===== src/rtl/lane_pipe_defs.vh =====
// lane_pipe_defs.vh
// Default geometry of the PHY TX lane pipeline and the lane-slice helper
// used to address lane k inside a packed LANES*WIDTH data word.
`ifndef LANE_PIPE_DEFS_VH
`define LANE_PIPE_DEFS_VH

`define LANE_PIPE_LANES 2
`define LANE_PIPE_WIDTH 8
`define LANE_PIPE_DEPTH 2

// Usage: word[`LANE_PIPE_SLICE(k, WIDTH)] selects lane k (lane 0 in the LSBs).
`define LANE_PIPE_SLICE(k, w) ((k)*(w)) +: (w)

`endif


===== src/rtl/lane_pipe_reg_pkg.sv =====
// lane_pipe_reg_pkg
// Shared constants for the PHY TX lane pipeline register.
//   LP_LANES / LP_WIDTH / LP_DEPTH : default lane count, lane width and
//                                    stage count for the PHY TX build.
`include "lane_pipe_defs.vh"

package lane_pipe_reg_pkg;

    localparam int LP_LANES = `LANE_PIPE_LANES;
    localparam int LP_WIDTH = `LANE_PIPE_WIDTH;
    localparam int LP_DEPTH = `LANE_PIPE_DEPTH;

endpackage


===== src/rtl/lane_pipe_stage.sv =====
// lane_pipe_stage
// One elastic register stage: a valid bit plus a DW-bit data word.
// Ports:
//   clk      : clock, posedge
//   reset    : synchronous, active-low; clears valid and data
//   flush    : synchronous clear of the valid bit (data holds)
//   adv      : stage may take the incoming beat this cycle
//   vld_in   : incoming valid (from the previous stage or the input port)
//   dat_in   : incoming data
//   vld_out  : registered valid
//   dat_out  : registered data
module lane_pipe_stage
    import lane_pipe_reg_pkg::*;
#(
    parameter int DW = LP_LANES * LP_WIDTH
) (
    input  logic          clk,
    input  logic          reset,
    input  logic          flush,
    input  logic          adv,
    input  logic          vld_in,
    input  logic [DW-1:0] dat_in,
    output logic          vld_out,
    output logic [DW-1:0] dat_out
);

    logic          vld_q;
    logic [DW-1:0] dat_q;

    always_ff @(posedge clk) begin
        if (!reset) begin
            vld_q <= 1'b0;
            dat_q <= '0;
        end else if (flush) begin
            vld_q <= 1'b0;
        end else if (adv) begin
            vld_q <= vld_in;
            // Data only moves with a real beat so outputs stay quiet while
            // the valid is low.
            if (vld_in) begin
                dat_q <= dat_in;
            end
        end
    end

    assign vld_out = vld_q;
    assign dat_out = dat_q;

endmodule


===== src/rtl/lane_pipe_reg.sv =====
// lane_pipe_reg
// Elastic, bubble-collapsing multi-lane pipeline register for the PHY TX
// datapath. LANES lanes of WIDTH bits travel together through DEPTH stages
// under one shared valid with ready/valid backpressure.
// Ports:
//   clk       : clock, posedge
//   reset     : synchronous, active-low
//   flush     : synchronous clear of every stage valid
//   in_valid  : input beat valid
//   in_data   : LANES*WIDTH input word, lane k at [k*WIDTH +: WIDTH]
//   in_ready  : pipeline accepts a beat this cycle
//   out_valid : output beat valid (last stage)
//   out_data  : LANES*WIDTH output word, same packing
//   out_ready : downstream accepts the output beat
//   occupancy : number of valid stages, 0..DEPTH
module lane_pipe_reg
    import lane_pipe_reg_pkg::*;
#(
    parameter int LANES = LP_LANES,
    parameter int WIDTH = LP_WIDTH,
    parameter int DEPTH = LP_DEPTH,
    parameter int CNTW  = $clog2(DEPTH + 1)
) (
    input  logic                   clk,
    input  logic                   reset,
    input  logic                   flush,
    input  logic                   in_valid,
    input  logic [LANES*WIDTH-1:0] in_data,
    output logic                   in_ready,
    output logic                   out_valid,
    output logic [LANES*WIDTH-1:0] out_data,
    input  logic                   out_ready,
    output logic [CNTW-1:0]        occupancy
);

    localparam int DW = LANES * WIDTH;

    logic [DEPTH-1:0] vld;
    logic [DEPTH-1:0] adv;
    logic [DW-1:0]    dat [DEPTH];
    logic [CNTW-1:0]  occ_cnt;

    for (genvar g = 0; g < DEPTH; g++) begin : g_stage
        logic          vld_in;
        logic [DW-1:0] dat_in;

        if (g == 0) begin : g_head
            assign vld_in = in_valid && !flush;
            assign dat_in = in_data;
        end else begin : g_body
            assign vld_in = vld[g-1];
            assign dat_in = dat[g-1];
        end

        // Unrolled form of adv[g] = !vld[g] || adv[g+1]: a stage can move
        // when downstream takes the output or any stage from here to the
        // output is empty. Written flat to avoid a combinational chain on
        // a single vector.
        assign adv[g] = out_ready || !(&vld[DEPTH-1:g]);

        lane_pipe_stage #(
            .DW(DW)
        ) u_stage (
            .clk     (clk),
            .reset   (reset),
            .flush   (flush),
            .adv     (adv[g]),
            .vld_in  (vld_in),
            .dat_in  (dat_in),
            .vld_out (vld[g]),
            .dat_out (dat[g])
        );
    end

    // Occupancy is a plain popcount of the registered valids.
    always_comb begin
        occ_cnt = '0;
        for (int i = 0; i < DEPTH; i++) begin
            occ_cnt = occ_cnt + CNTW'(vld[i]);
        end
    end

    assign in_ready  = adv[0] && !flush;
    assign out_valid = vld[DEPTH-1];
    assign out_data  = dat[DEPTH-1];
    assign occupancy = occ_cnt;

endmodule

===== config.mk =====
export PLATFORM = ihp-sg13g2
export DESIGN_NAME = lane_pipe_reg
export DESIGN_NICKNAME = d
export VERILOG_FILES = /design/src/rtl/lane_pipe_reg_pkg.sv /design/src/rtl/lane_pipe_stage.sv /design/src/rtl/lane_pipe_reg.sv
export VERILOG_INCLUDE_DIRS = /design/src /design/src/rtl
export SDC_FILE = /design/constraint.sdc
export NUM_CORES = 1
export LEC_CHECK = 0
export BUFFER_PORTS_ARGS = -buffer_cell sg13g2_buf_2
export CORE_MARGIN = 20
export CORE_UTILIZATION = 55
export DETAILED_ROUTE_END_ITERATION = 10
export PLACE_DENSITY_LB_ADDON = 0.25
export SLEW_MARGIN = 20
export SYNTH_ARGS = -nofsm -noshare
export SYNTH_HDL_FRONTEND = slang
export SYNTH_HIERARCHICAL = 1
export SYNTH_SLANG_ARGS = --single-unit

===== constraint.sdc =====
create_clock -name clk -period 2.96 [get_ports clk]
set_input_delay 0.296 -clock clk [delete_from_list [all_inputs] [get_ports clk]]
set_output_delay 0.296 -clock clk [all_outputs]
set_load 0.005 [all_outputs]

==> results of run 1 <==
==> path summary, 6_finish.rpt <==
path                                                              start                                    endpoint  slack, ns
worst max-delay path            g_stage[1].u_stage/vld_out$_SDFFE_PP0P_  g_stage[1].u_stage/dat_out[1]$_SDFFE_PN0P_       1.64
worst min register to register  g_stage[1].u_stage/vld_out$_SDFFE_PP0P_     g_stage[1].u_stage/vld_out$_SDFFE_PP0P_       0.36
worst max register to register  g_stage[1].u_stage/vld_out$_SDFFE_PP0P_  g_stage[1].u_stage/dat_out[1]$_SDFFE_PN0P_       1.64
worst min-delay path                                              flush     g_stage[1].u_stage/vld_out$_SDFFE_PP0P_       0.31
==> power groups by stage <==
stage	sequential (W)	clock, W	combinational (W)
5_1_grt	0.000633	0.000253	0.0000525
3_3_place_gp	0.000640	0	0.0000446
2_1_floorplan	0.000640	0	0.0000322
4_1_cts	0.000633	0.000233	0.0000465
3_5_place_dp	0.000641	0	0.0000463
6_report	0.000634	0.000226	0.0000474
==> metal layers <==
layer / vias to the layer above / global-route usage / routed length (µm)
Metal1: 682 / - / -
Metal2: 494 / 0.1387 / 2812
Metal3: 14 / 0.09081 / 2273
Metal4: 0 / 0 / 37
Metal5: - / 0 / 0
==> cell families (layout without fill, tap and decap cells) <==
group | count (synthesis) | count (layout) | synth area share
and+or+nand+nor | 76 | 76 | 0.2225
DFF | 34 | 34 | 0.5334
muxes | 32 | 32 | 0.1859
buffers and inverters | 11 | 69 | 0.04009
AOI/OAI and AO/OA | 3 | 3 | 0.008716
other | 2 | 34 | 0.004648
xor gates and xnor gates | 1 | 1 | 0.004648
==> worst register-to-register path, stage by stage (launching register included) <==
cell and delay [ns]:
dfrbpq_1 0.23, nor2b_2 0.15, inv_1 0.07, nand3b_1 0.07, buf_1 0.22, buf_1 0.26
mux2_1 0.22
==> flip-flops by register name, indices dropped and copies added (netlist names) <==
register                 flops
g_stage.u_stage/dat_out     32
g_stage.u_stage/vld_out      2
==> stage by stage <==
stage	hold slack, ns	cell area [µm²]	instances	power, W	utilization
after floorplan	0.3226	3355	191	0.0006720	-
after global placement	0.3431	3692	234	0.0006851	0.6866
after detailed placement	0.3472	3692	234	0.0006872	0.6866
after CTS	0.3013	3856	249	0.0009132	0.7169
after global routing	0.2934	3856	249	0.0009385	0.7169
final	0.3131	3856	249	0.0009073	0.7169
==> layout by cell type, fill, tap and decap left out <==
master and instances:
a21oi_1 3, and2_1 65, buf_1 13, buf_2 40, buf_4 9, dfrbpq_1 34
inv_1 7, mux2_1 32, nand2_1 3, nand2b_1 4, nand3b_1 2, nor2b_1 1
nor2b_2 1, tiehi 34, xor2_1 1
==> cell type report <==
class                           instances  share of cell area
Sequential cell                        34              0.4320
Clock inverter                          6            0.008471
Clock buffer                            9             0.03388
Inverter                                1            0.001412
Multi-Input combinational cell        112              0.3416
Timing Repair Buffer                   53              0.1186
Tie cell                               34             0.06400
==> impl_results.md, run 1 <==
* Status: complete, no violations
* Layout cell share with drive strength beyond 1 at 0.2008
* # Post-CTS Setup Buffers at 0
* DR WL/cell at 20.57 µm
* Fin. max-slew vios at 0
* Internal power consumption at approximately 0.00077 W
* Reg area at 1666 µm²
* Post-synthesis cell count at about 160
* Commonest cells post-synth: 65 x and2_1, 34 x dfrbpq_1, 32 x mux2_1
* DRT iter0 DRCs at 49
* Initial Utilization at 0.5806
* Pin count of the biggest net entering global routing at 9
* Die height at between 100 and 150 µm
* Main synth FF type: dfrbpq_1
* CTS max path bufs at 2
* Max stage delay on crit path at 0.26 ns
* Setup ws final at between 1.5 and 2 ns
* Pwr dens at approximately 240 nW/µm²
* Endpoint kind of the worst setup timing path: flip-flop
* Drt pass-1 iters at 4
* Final Wtd Congestion at roughly 0.5
* Flop pwr share at 0.698
* Fmax at 757.5 MHz
* Critical Path Source Type: flip-flop
* Synth top area share at 0.5334
* Synth Area per Inst at between 15 and 20 µm²
* Clock Tree Root: buf_4
* First-pass GRT wire length at 8100 µm
* Cell taking the most area after synthesis: dfrbpq_1
* Synth-to-layout area growth at 23.47%
* Crit path time final at 1.320 ns
* Synth Register Bits at 34
* WHS Path Cells at 3
* # Taps at 0
* Combinational Power Share at 0.052
* Worst-Skew Late Latency at 0.22 ns
* Min-Delay Path Class: in -> reg
* CTS H-tree lvls at 3
* Clock transition at the registers of the reported paths at 0.04 ns
* Setup violators final at 0
* CTS Buf Count at 9
* Vias in the first global route at between 1000 and 1500
* Antenna violations before repair at 0
* Max-fanout violation count at 0
* Multi-input logic area at 1317 µm²
* Kind of critical path: reg -> reg
* ANT nets after route at 0
* Worst vdd ir at 1632 µV
* R2R depth at 6
* Total gr overflow at 0
* Sw power at ~0.00013 W
* # diodes at 0
* Place WS at 1.585 ns
* Total track usage at 0.05590
* Max-slew headroom at 0.9091
* Fill cells at around 250
* Post-cts resize count at 0
* Vias per cell at around 4.8
* Worst path depth at 6
* Syn Std Cell Area at 3123 µm²
* Register area share after synthesis at 0.5334
* Distinct cells, synth at 15
* CP top delay family: buffers and inverters
* Max-Cap Viols at 0
* Num rows at 19
* Slowest CP cell: buf_1
* Most used cell, CP: buf_1
* Die Area at roughly 13000 µm²
* Die Span X at 115.4 µm
* Hold buffers post-CTS at 0
* Worst-path fanout max at 8
* # IOs at just over 40
* Yosys Warn Count at 5
* Post-Route Skew at around 0.0047 ns
* Number of port buffers at 40
* Unrepaired setup endpoints after global routing: no
* Final period util at 0.4460
* Setup tns final at 0 ns
* Worst path cell trace: nor2b_2 -> inv_1 -> nand3b_1 -> buf_1 -> buf_1 -> mux2_1
* Switching power share of the total at 0.1481
* WP data required at just over 3 ns
* Final wirelength at 5123 µm
* CP Buf/Inv Count at 3
* Detailed-route via count at approximately 1200
* Core Region at approximately 5400 µm²
* CTS tree: built
* Final hold violation count at 0
* Leakage at about 120 nW
* CP Data Arrival Time at approximately 1.4 ns
* Clock network power share at 0.250
* Sink Count at 34
* DP HPWL at roughly 4100 µm
* Layout Nets at ~270
* Count leader, synth: and2_1
* Worst-Margin Slew at approximately 0.23 ns
* Synth area leaders: dfrbpq_1 53%, and2_1 19%, mux2_1 19%, buf_8 1.5%, buf_1 1.4%
* Drc violations at 0
No activity file was read; power rests on OpenSTA's default activity.
==> inputs of run 2 (changes only) <==
--- a/config.mk
+++ b/config.mk
@@ -8,7 +8,7 @@
 export LEC_CHECK = 0
 export BUFFER_PORTS_ARGS = -buffer_cell sg13g2_buf_2
 export CORE_MARGIN = 20
-export CORE_UTILIZATION = 55
+export CORE_UTILIZATION = 54
 export DETAILED_ROUTE_END_ITERATION = 10
 export PLACE_DENSITY_LB_ADDON = 0.25
 export SLEW_MARGIN = 20
==> constraint.sdc (replaced) <==
create_clock -name clk -period 1.3 [get_ports clk]
set_input_delay 0.13 -clock clk [delete_from_list [all_inputs] [get_ports clk]]
set_output_delay 0.13 -clock clk [all_outputs]
set_load 0.005 [all_outputs]
==> impl_results.md, run 2 (synthesized netlist as in run 1, its figures left out) <==
* # diodes at 0
* Worst path cell trace: nor2b_2 -> nand2_1 -> nand3b_1 -> buf_2 -> buf_2 -> mux2_1
* # Post-CTS Setup Buffers at 0
* # Taps at 0
* CTS H-tree lvls at 3
* Final wirelength at 5082 µm
* Worst-path fanout max at 8
* # IOs at 41
* Max reg flops at 32
* Setup violators final at 0
* Metal4 wire len at 32 µm
* Clock network power share at 0.247
* Pwr dens at between 500 and 600 nW/µm²
* Fill cells at 267
* Total gr overflow at 0
* R2R Path End: g_stage[0].u_stage/dat_out[6]$_SDFFE_PN0P_
* CTS max path bufs at 2
* Crit path time final at around 1.2 ns
* Final Wtd Congestion at approximately 0.53
* Unrepaired setup endpoints after global routing: no
* Pin count of the biggest net entering global routing at 9
* Number of port buffers at 40
* Clock Tree Root: buf_4
* Multi-input logic area at about 1300 µm²
* Slowest CP cell: dfrbpq_1
* Fmax at 857.3 MHz
* Status: complete, no violations
* WHS Path Cells at 3
* Commonest non-fill, non-tap cell in the layout: and2_1
* Kind of critical path: reg -> reg
* Vias per cell at 4.783
* CP Data Arrival Time at 1.27 ns
* CP top delay family: simple AND/OR/NAND/NOR gates
* R2R depth at 6
* Combinational Power Share at 0.054
* Reg area at ~1700 µm²
* DR WL/cell at around 20 µm
* Sink Count at 34
* CP Buf/Inv Count at 2
* Hold path start: flush
* Max-fanout violation count at 0
* DP HPWL at a little over 4000 µm
* Cells after DPL at ~240
* Final hold violation count at 0
* Switching power share of the total at 0.1460
* Vias in the first global route at 1357
* Leakage at 118.4 nW
* Worst-Margin Slew at 0.2031 ns
* Synth-to-layout area growth at 24.52%
* Total track usage at 0.05422
* Setup tns final at 0 ns
* CTS tree: built
* Initial Utilization at 0.5733
* Min-Delay Path Class: in -> reg
* Max Used Layer: Metal4
* Max-Cap Viols at 0
* Most frequent cells in the layout: 65 x and2_1, 42 x buf_2, 34 x dfrbpq_1, 34 x tiehi, 32 x mux2_1
* Hold Path End: g_stage[0].u_stage/vld_out$_SDFFE_PP0P_
* Layout Nets at 270
* Final period util at 0.8973
* First-pass GRT wire length at between 7000 and 8000 µm
* WP data required at 1.40 ns
* ANT nets after route at 0
* Endpoint kind of the worst setup timing path: flip-flop
* Reg-to-Reg Start: g_stage[1].u_stage/vld_out$_SDFFE_PP0P_
* Flop pwr share at 0.699
* Die height at about 120 µm
* Core Region at roughly 5400 µm²
* Worst vdd ir at ~7800 µV
* Place WS at about 0.071 ns
* Max-slew headroom at 0.9190
* Post-Route Skew at ~0.0034 ns
* Internal power consumption at 0.001762 W
* DRT iter0 DRCs at 27
* Most used cell, CP: buf_2
* Antenna violations before repair at 0
* Die Span X at 116.0 µm
* Setup ws final at about 0.13 ns
* Die Area at 13470 µm²
* Layout cell share with drive strength beyond 1 at 0.2055
* Finished Layout Cells at 253
* Metal2 Wirelength at about 2800 µm
* Drt pass-1 iters at 4
* Drc violations at 0
* CTS Buf Count at 9
* Clock transition at the registers of the reported paths at about 0.040 ns
* Detailed-route via count at roughly 1200
* Max stage delay on crit path at roughly 0.23 ns
* Num rows at 19
* Metal3 wire length at 2292 µm
* Worst-Skew Late Latency at 0.22 ns
* Fin. max-slew vios at 0
* Critical Path Source Type: flip-flop
* R2r setup slk at between 0.1 and 0.15 ns
* Sw power at about 0.00030 W
[run 2: cell types whose count changed in the layout (fill, tap and decap cells not counted)]
cell   change
buf_2      +2
buf_1      +2
[run 2: power by group through the flow]
stage	clock (W)	sequential [W]	combinational (W)
5_1_grt	0.000564	0.00144	0.000124
6_report	0.000509	0.00144	0.000111
2_1_floorplan	0	0.00146	0.0000734
3_3_place_gp	0	0.00146	0.000104
4_1_cts	0.000524	0.00144	0.000110
3_5_place_dp	0	0.00146	0.000110
[run 2: worst max path at each step]
stage / from / endpoint / cells after the start
after floorplan: g_stage[1].u_stage/vld_out$_SDFFE_PP0P_ / g_stage[0].u_stage/dat_out[0]$_SDFFE_PN0P_ / 6
after global placement: g_stage[1].u_stage/vld_out$_SDFFE_PP0P_ / g_stage[0].u_stage/dat_out[5]$_SDFFE_PN0P_ / 6
after detailed placement: g_stage[1].u_stage/vld_out$_SDFFE_PP0P_ / g_stage[0].u_stage/dat_out[6]$_SDFFE_PN0P_ / 6
after CTS: g_stage[1].u_stage/vld_out$_SDFFE_PP0P_ / g_stage[0].u_stage/dat_out[6]$_SDFFE_PN0P_ / 6
after global routing: g_stage[1].u_stage/vld_out$_SDFFE_PP0P_ / g_stage[0].u_stage/dat_out[6]$_SDFFE_PN0P_ / 6
final: g_stage[1].u_stage/vld_out$_SDFFE_PP0P_ / g_stage[0].u_stage/dat_out[6]$_SDFFE_PN0P_ / 6
[run 2: cell type report]
class,count,share of cell area
Clock buffer,9,0.03360
Clock inverter,6,0.008399
Inverter,1,0.001400
Multi-Input combinational cell,112,0.3388
Sequential cell,34,0.4284
Tie cell,34,0.06346
Timing Repair Buffer,57,0.1260
[run 2: layer usage]
| layer | up-vias | track usage |
|---|---|---|
| Metal1 | 689 | - |
| Metal2 | 511 | 0.1317 |
| Metal3 | 10 | 0.09010 |
| Metal4 | 0 | 0 |
| Metal5 | - | 0 |
[run 2: worst register-to-register path, stage delays in order, from the launching register on]
cell and delay (ns):
dfrbpq_1 0.23, nor2b_2 0.16, nand2_1 0.10, nand3b_1 0.07, buf_2 0.14, buf_2 0.17, mux2_1 0.19
[run 2: metrics by stage]
step                      utilization  power (W)  hold slack (ns)  instance area, µm²
after detailed placement       0.6835   0.001569           0.3495                3723
after global placement         0.6835   0.001563           0.3252                3723
after floorplan                     -   0.001530           0.2407                3355
after CTS                      0.7135   0.002077           0.1217                3886
final                          0.7139   0.002063           0.1277                3888
after global routing           0.7139   0.002130           0.1209                3888
[run 2: what timing repair did]
action	4_1_cts	5_1_grt
gates resized for setup	0	1
setup endpoints to repair	0	1
hold buffers	0	0
==> inputs of run 3 (changes only) <==
--- a/config.mk
+++ b/config.mk
@@ -8,7 +8,7 @@
 export LEC_CHECK = 0
 export BUFFER_PORTS_ARGS = -buffer_cell sg13g2_buf_2
 export CORE_MARGIN = 20
-export CORE_UTILIZATION = 54
+export CORE_UTILIZATION = 30
 export DETAILED_ROUTE_END_ITERATION = 10
 export PLACE_DENSITY_LB_ADDON = 0.25
 export SLEW_MARGIN = 20
==> impl_results.md, run 3 (synthesized netlist as in run 1, its figures left out) <==
* Pwr dens at between 500 and 600 nW/µm²
* Worst path cell trace: nor2b_2 -> inv_1 -> nand3b_1 -> buf_1 -> mux2_1
* WP data required at around 1.4 ns
* Setup violators final at 0
* Detailed-route via count at around 1200
* Clock Tree Root: buf_4
* Sw power at approximately 0.00031 W
* Max stage delay on crit path at 0.23 ns
* Drc violations at 0
* Total gr overflow at 0
* DRT iter0 DRCs at 44
* Final wirelength at just over 5000 µm
* Min-Delay Path Class: in -> reg
* Max-slew headroom at 0.9041
* Core Region at ~10000 µm²
* Slowest CP cell: nand3b_1
* Crit path time final at ~1.1 ns
* Drt pass-1 iters at 3
* Final hold violation count at 0
* Worst-Skew Late Latency at 0.23 ns
* CTS max path bufs at 2
* DP Area at 3732 µm²
* WHS Path Cells at 3
* Die Span X at approximately 140 µm
* CP Data Arrival Time at around 1.2 ns
* Internal power consumption at approximately 0.0018 W
* Hold buffers post-CTS at 0
* Layout cell share with drive strength beyond 1 at 0.2095
* Vias per cell at ~4.6
* Post-Route Skew at between 0.002 and 0.003 ns
* Worst-path fanout max at 5
* Layout Nets at 270
* R2R depth at 5
* Pin count of the biggest net entering global routing at 9
* Vias in the first global route at between 1000 and 1500
* Fmax at ~910 MHz
* Combinational Power Share at 0.053
* Endpoint kind of the worst setup timing path: flip-flop
* Die height at roughly 140 µm
* CTS Buf Count at 9
* # IOs at 41
* Die Area at slightly above 20000 µm²
* ANT nets after route at 0
* Num rows at 26
* Flop pwr share at 0.694
* Clock transition at the registers of the reported paths at about 0.040 ns
* Setup tns final at 0 ns
* Fin. max-slew vios at 0
* DP HPWL at approximately 3900 µm
* Worst-Margin Slew at about 0.24 ns
* Worst vdd ir at a little under 3000 µV
* Critical Path Source Type: flip-flop
* Antenna violations before repair at 0
* Number of port buffers at 40
* # diodes at 0
* Switching power share of the total at 0.1510
* First-pass GRT wire length at just under 8000 µm
* Max reg flops at 32
* Commonest non-fill, non-tap cell in the layout: and2_1
* Unrepaired setup endpoints after global routing: no
* CTS tree: built
* Most frequent cells in the layout: 65 x and2_1, 42 x buf_2, 34 x dfrbpq_1, 34 x tiehi, 32 x mux2_1
* Total track usage at 0.03827
* CTS H-tree lvls at 3
* Status: complete, no violations
* Final period util at 0.8424
* Sink Count at 34
* Clock network power share at 0.253
* Initial Utilization at 0.3122
* Kind of critical path: reg -> reg
* Max-Cap Viols at 0
* Fill cells at approximately 650
* Final Cell Area at between 3000 and 4000 µm²
* Max-fanout violation count at 0
* # Taps at 0
* Leakage at between 300 and 400 nW
* # Post-CTS Setup Buffers at 0
* Final Wtd Congestion at 0.4813
* Post-cts resize count at 0
* DR WL/cell at roughly 20 µm
* Synth-to-layout area growth at 24.75%
-- run 3: cell count changes in the layout (fill, tap and decap cells not counted) --
cell   previous run  this run
buf_4             9        10
buf_1            15        14
-- run 3: critical path, delay by kind of cell, from the launching register on --
family	cells	cell delay, ns
and+or+nand+nor	2	0.34
DFF	1	0.21
muxes	1	0.16
buffers and inverters	2	0.26
-- run 3: metrics by stage --
step | worst slack [ns] | total power [W] | std cells | hold slack (ns) | util
floorplan | 0.3486 | 0.001530 | 191 | 0.2407 | -
global placement | 0.2375 | 0.001568 | 238 | 0.3257 | 0.3732
detailed placement | 0.2243 | 0.001569 | 238 | 0.3484 | 0.3732
CTS | 0.2013 | 0.002100 | 253 | 0.1013 | 0.3895
global route | 0.1291 | 0.002153 | 253 | 0.09259 | 0.3895
finish | 0.2049 | 0.002076 | 253 | 0.1115 | 0.3895
-- run 3: final cells by class --
cell class	count	area, µm²	share of cell area
clock buffer	9	130.6	0.03354
clock inverter	6	32.66	0.008384
inverter	1	5.443	0.001397
multi-input combinational	112	1317	0.3381
sequential	34	1666	0.4276
tie	34	246.8	0.06334
timing repair buffer	57	497.1	0.1276
-- run 3: layer usage --
layer   vias to the layer above  global-route usage  routed length [µm]
Metal4                        0                   0                  43
Metal5                        -                   0                   0
Metal2                      464             0.09114                2581
Metal1                      691                   -                   -
Metal3                        4             0.06490                2424
-- run 3: path summary, 6_finish.rpt --
check                                                      to                               startpoint  slack, ns
setup / recovery  g_stage[1].u_stage/dat_out[12]$_SDFFE_PN0P_  g_stage[1].u_stage/vld_out$_SDFFE_PP0P_       0.20
hold / removal        g_stage[0].u_stage/vld_out$_SDFFE_PP0P_                                    flush       0.11
setup reg to reg  g_stage[1].u_stage/dat_out[12]$_SDFFE_PN0P_  g_stage[1].u_stage/vld_out$_SDFFE_PP0P_       0.20
hold reg to reg       g_stage[1].u_stage/vld_out$_SDFFE_PP0P_  g_stage[1].u_stage/vld_out$_SDFFE_PP0P_       0.36
-- run 3: power groups by stage --
| stage | Combinational (W) | Clock, W | Sequential, W |
|---|---|---|---|
| final | 0.000110 | 0.000525 | 0.00144 |
| after global routing | 0.000124 | 0.000588 | 0.00144 |
| after CTS | 0.000111 | 0.000547 | 0.00144 |
| after detailed placement | 0.000111 | 0 | 0.00146 |
| after global placement | 0.000109 | 0 | 0.00146 |
| after floorplan | 0.0000734 | 0 | 0.00146 |
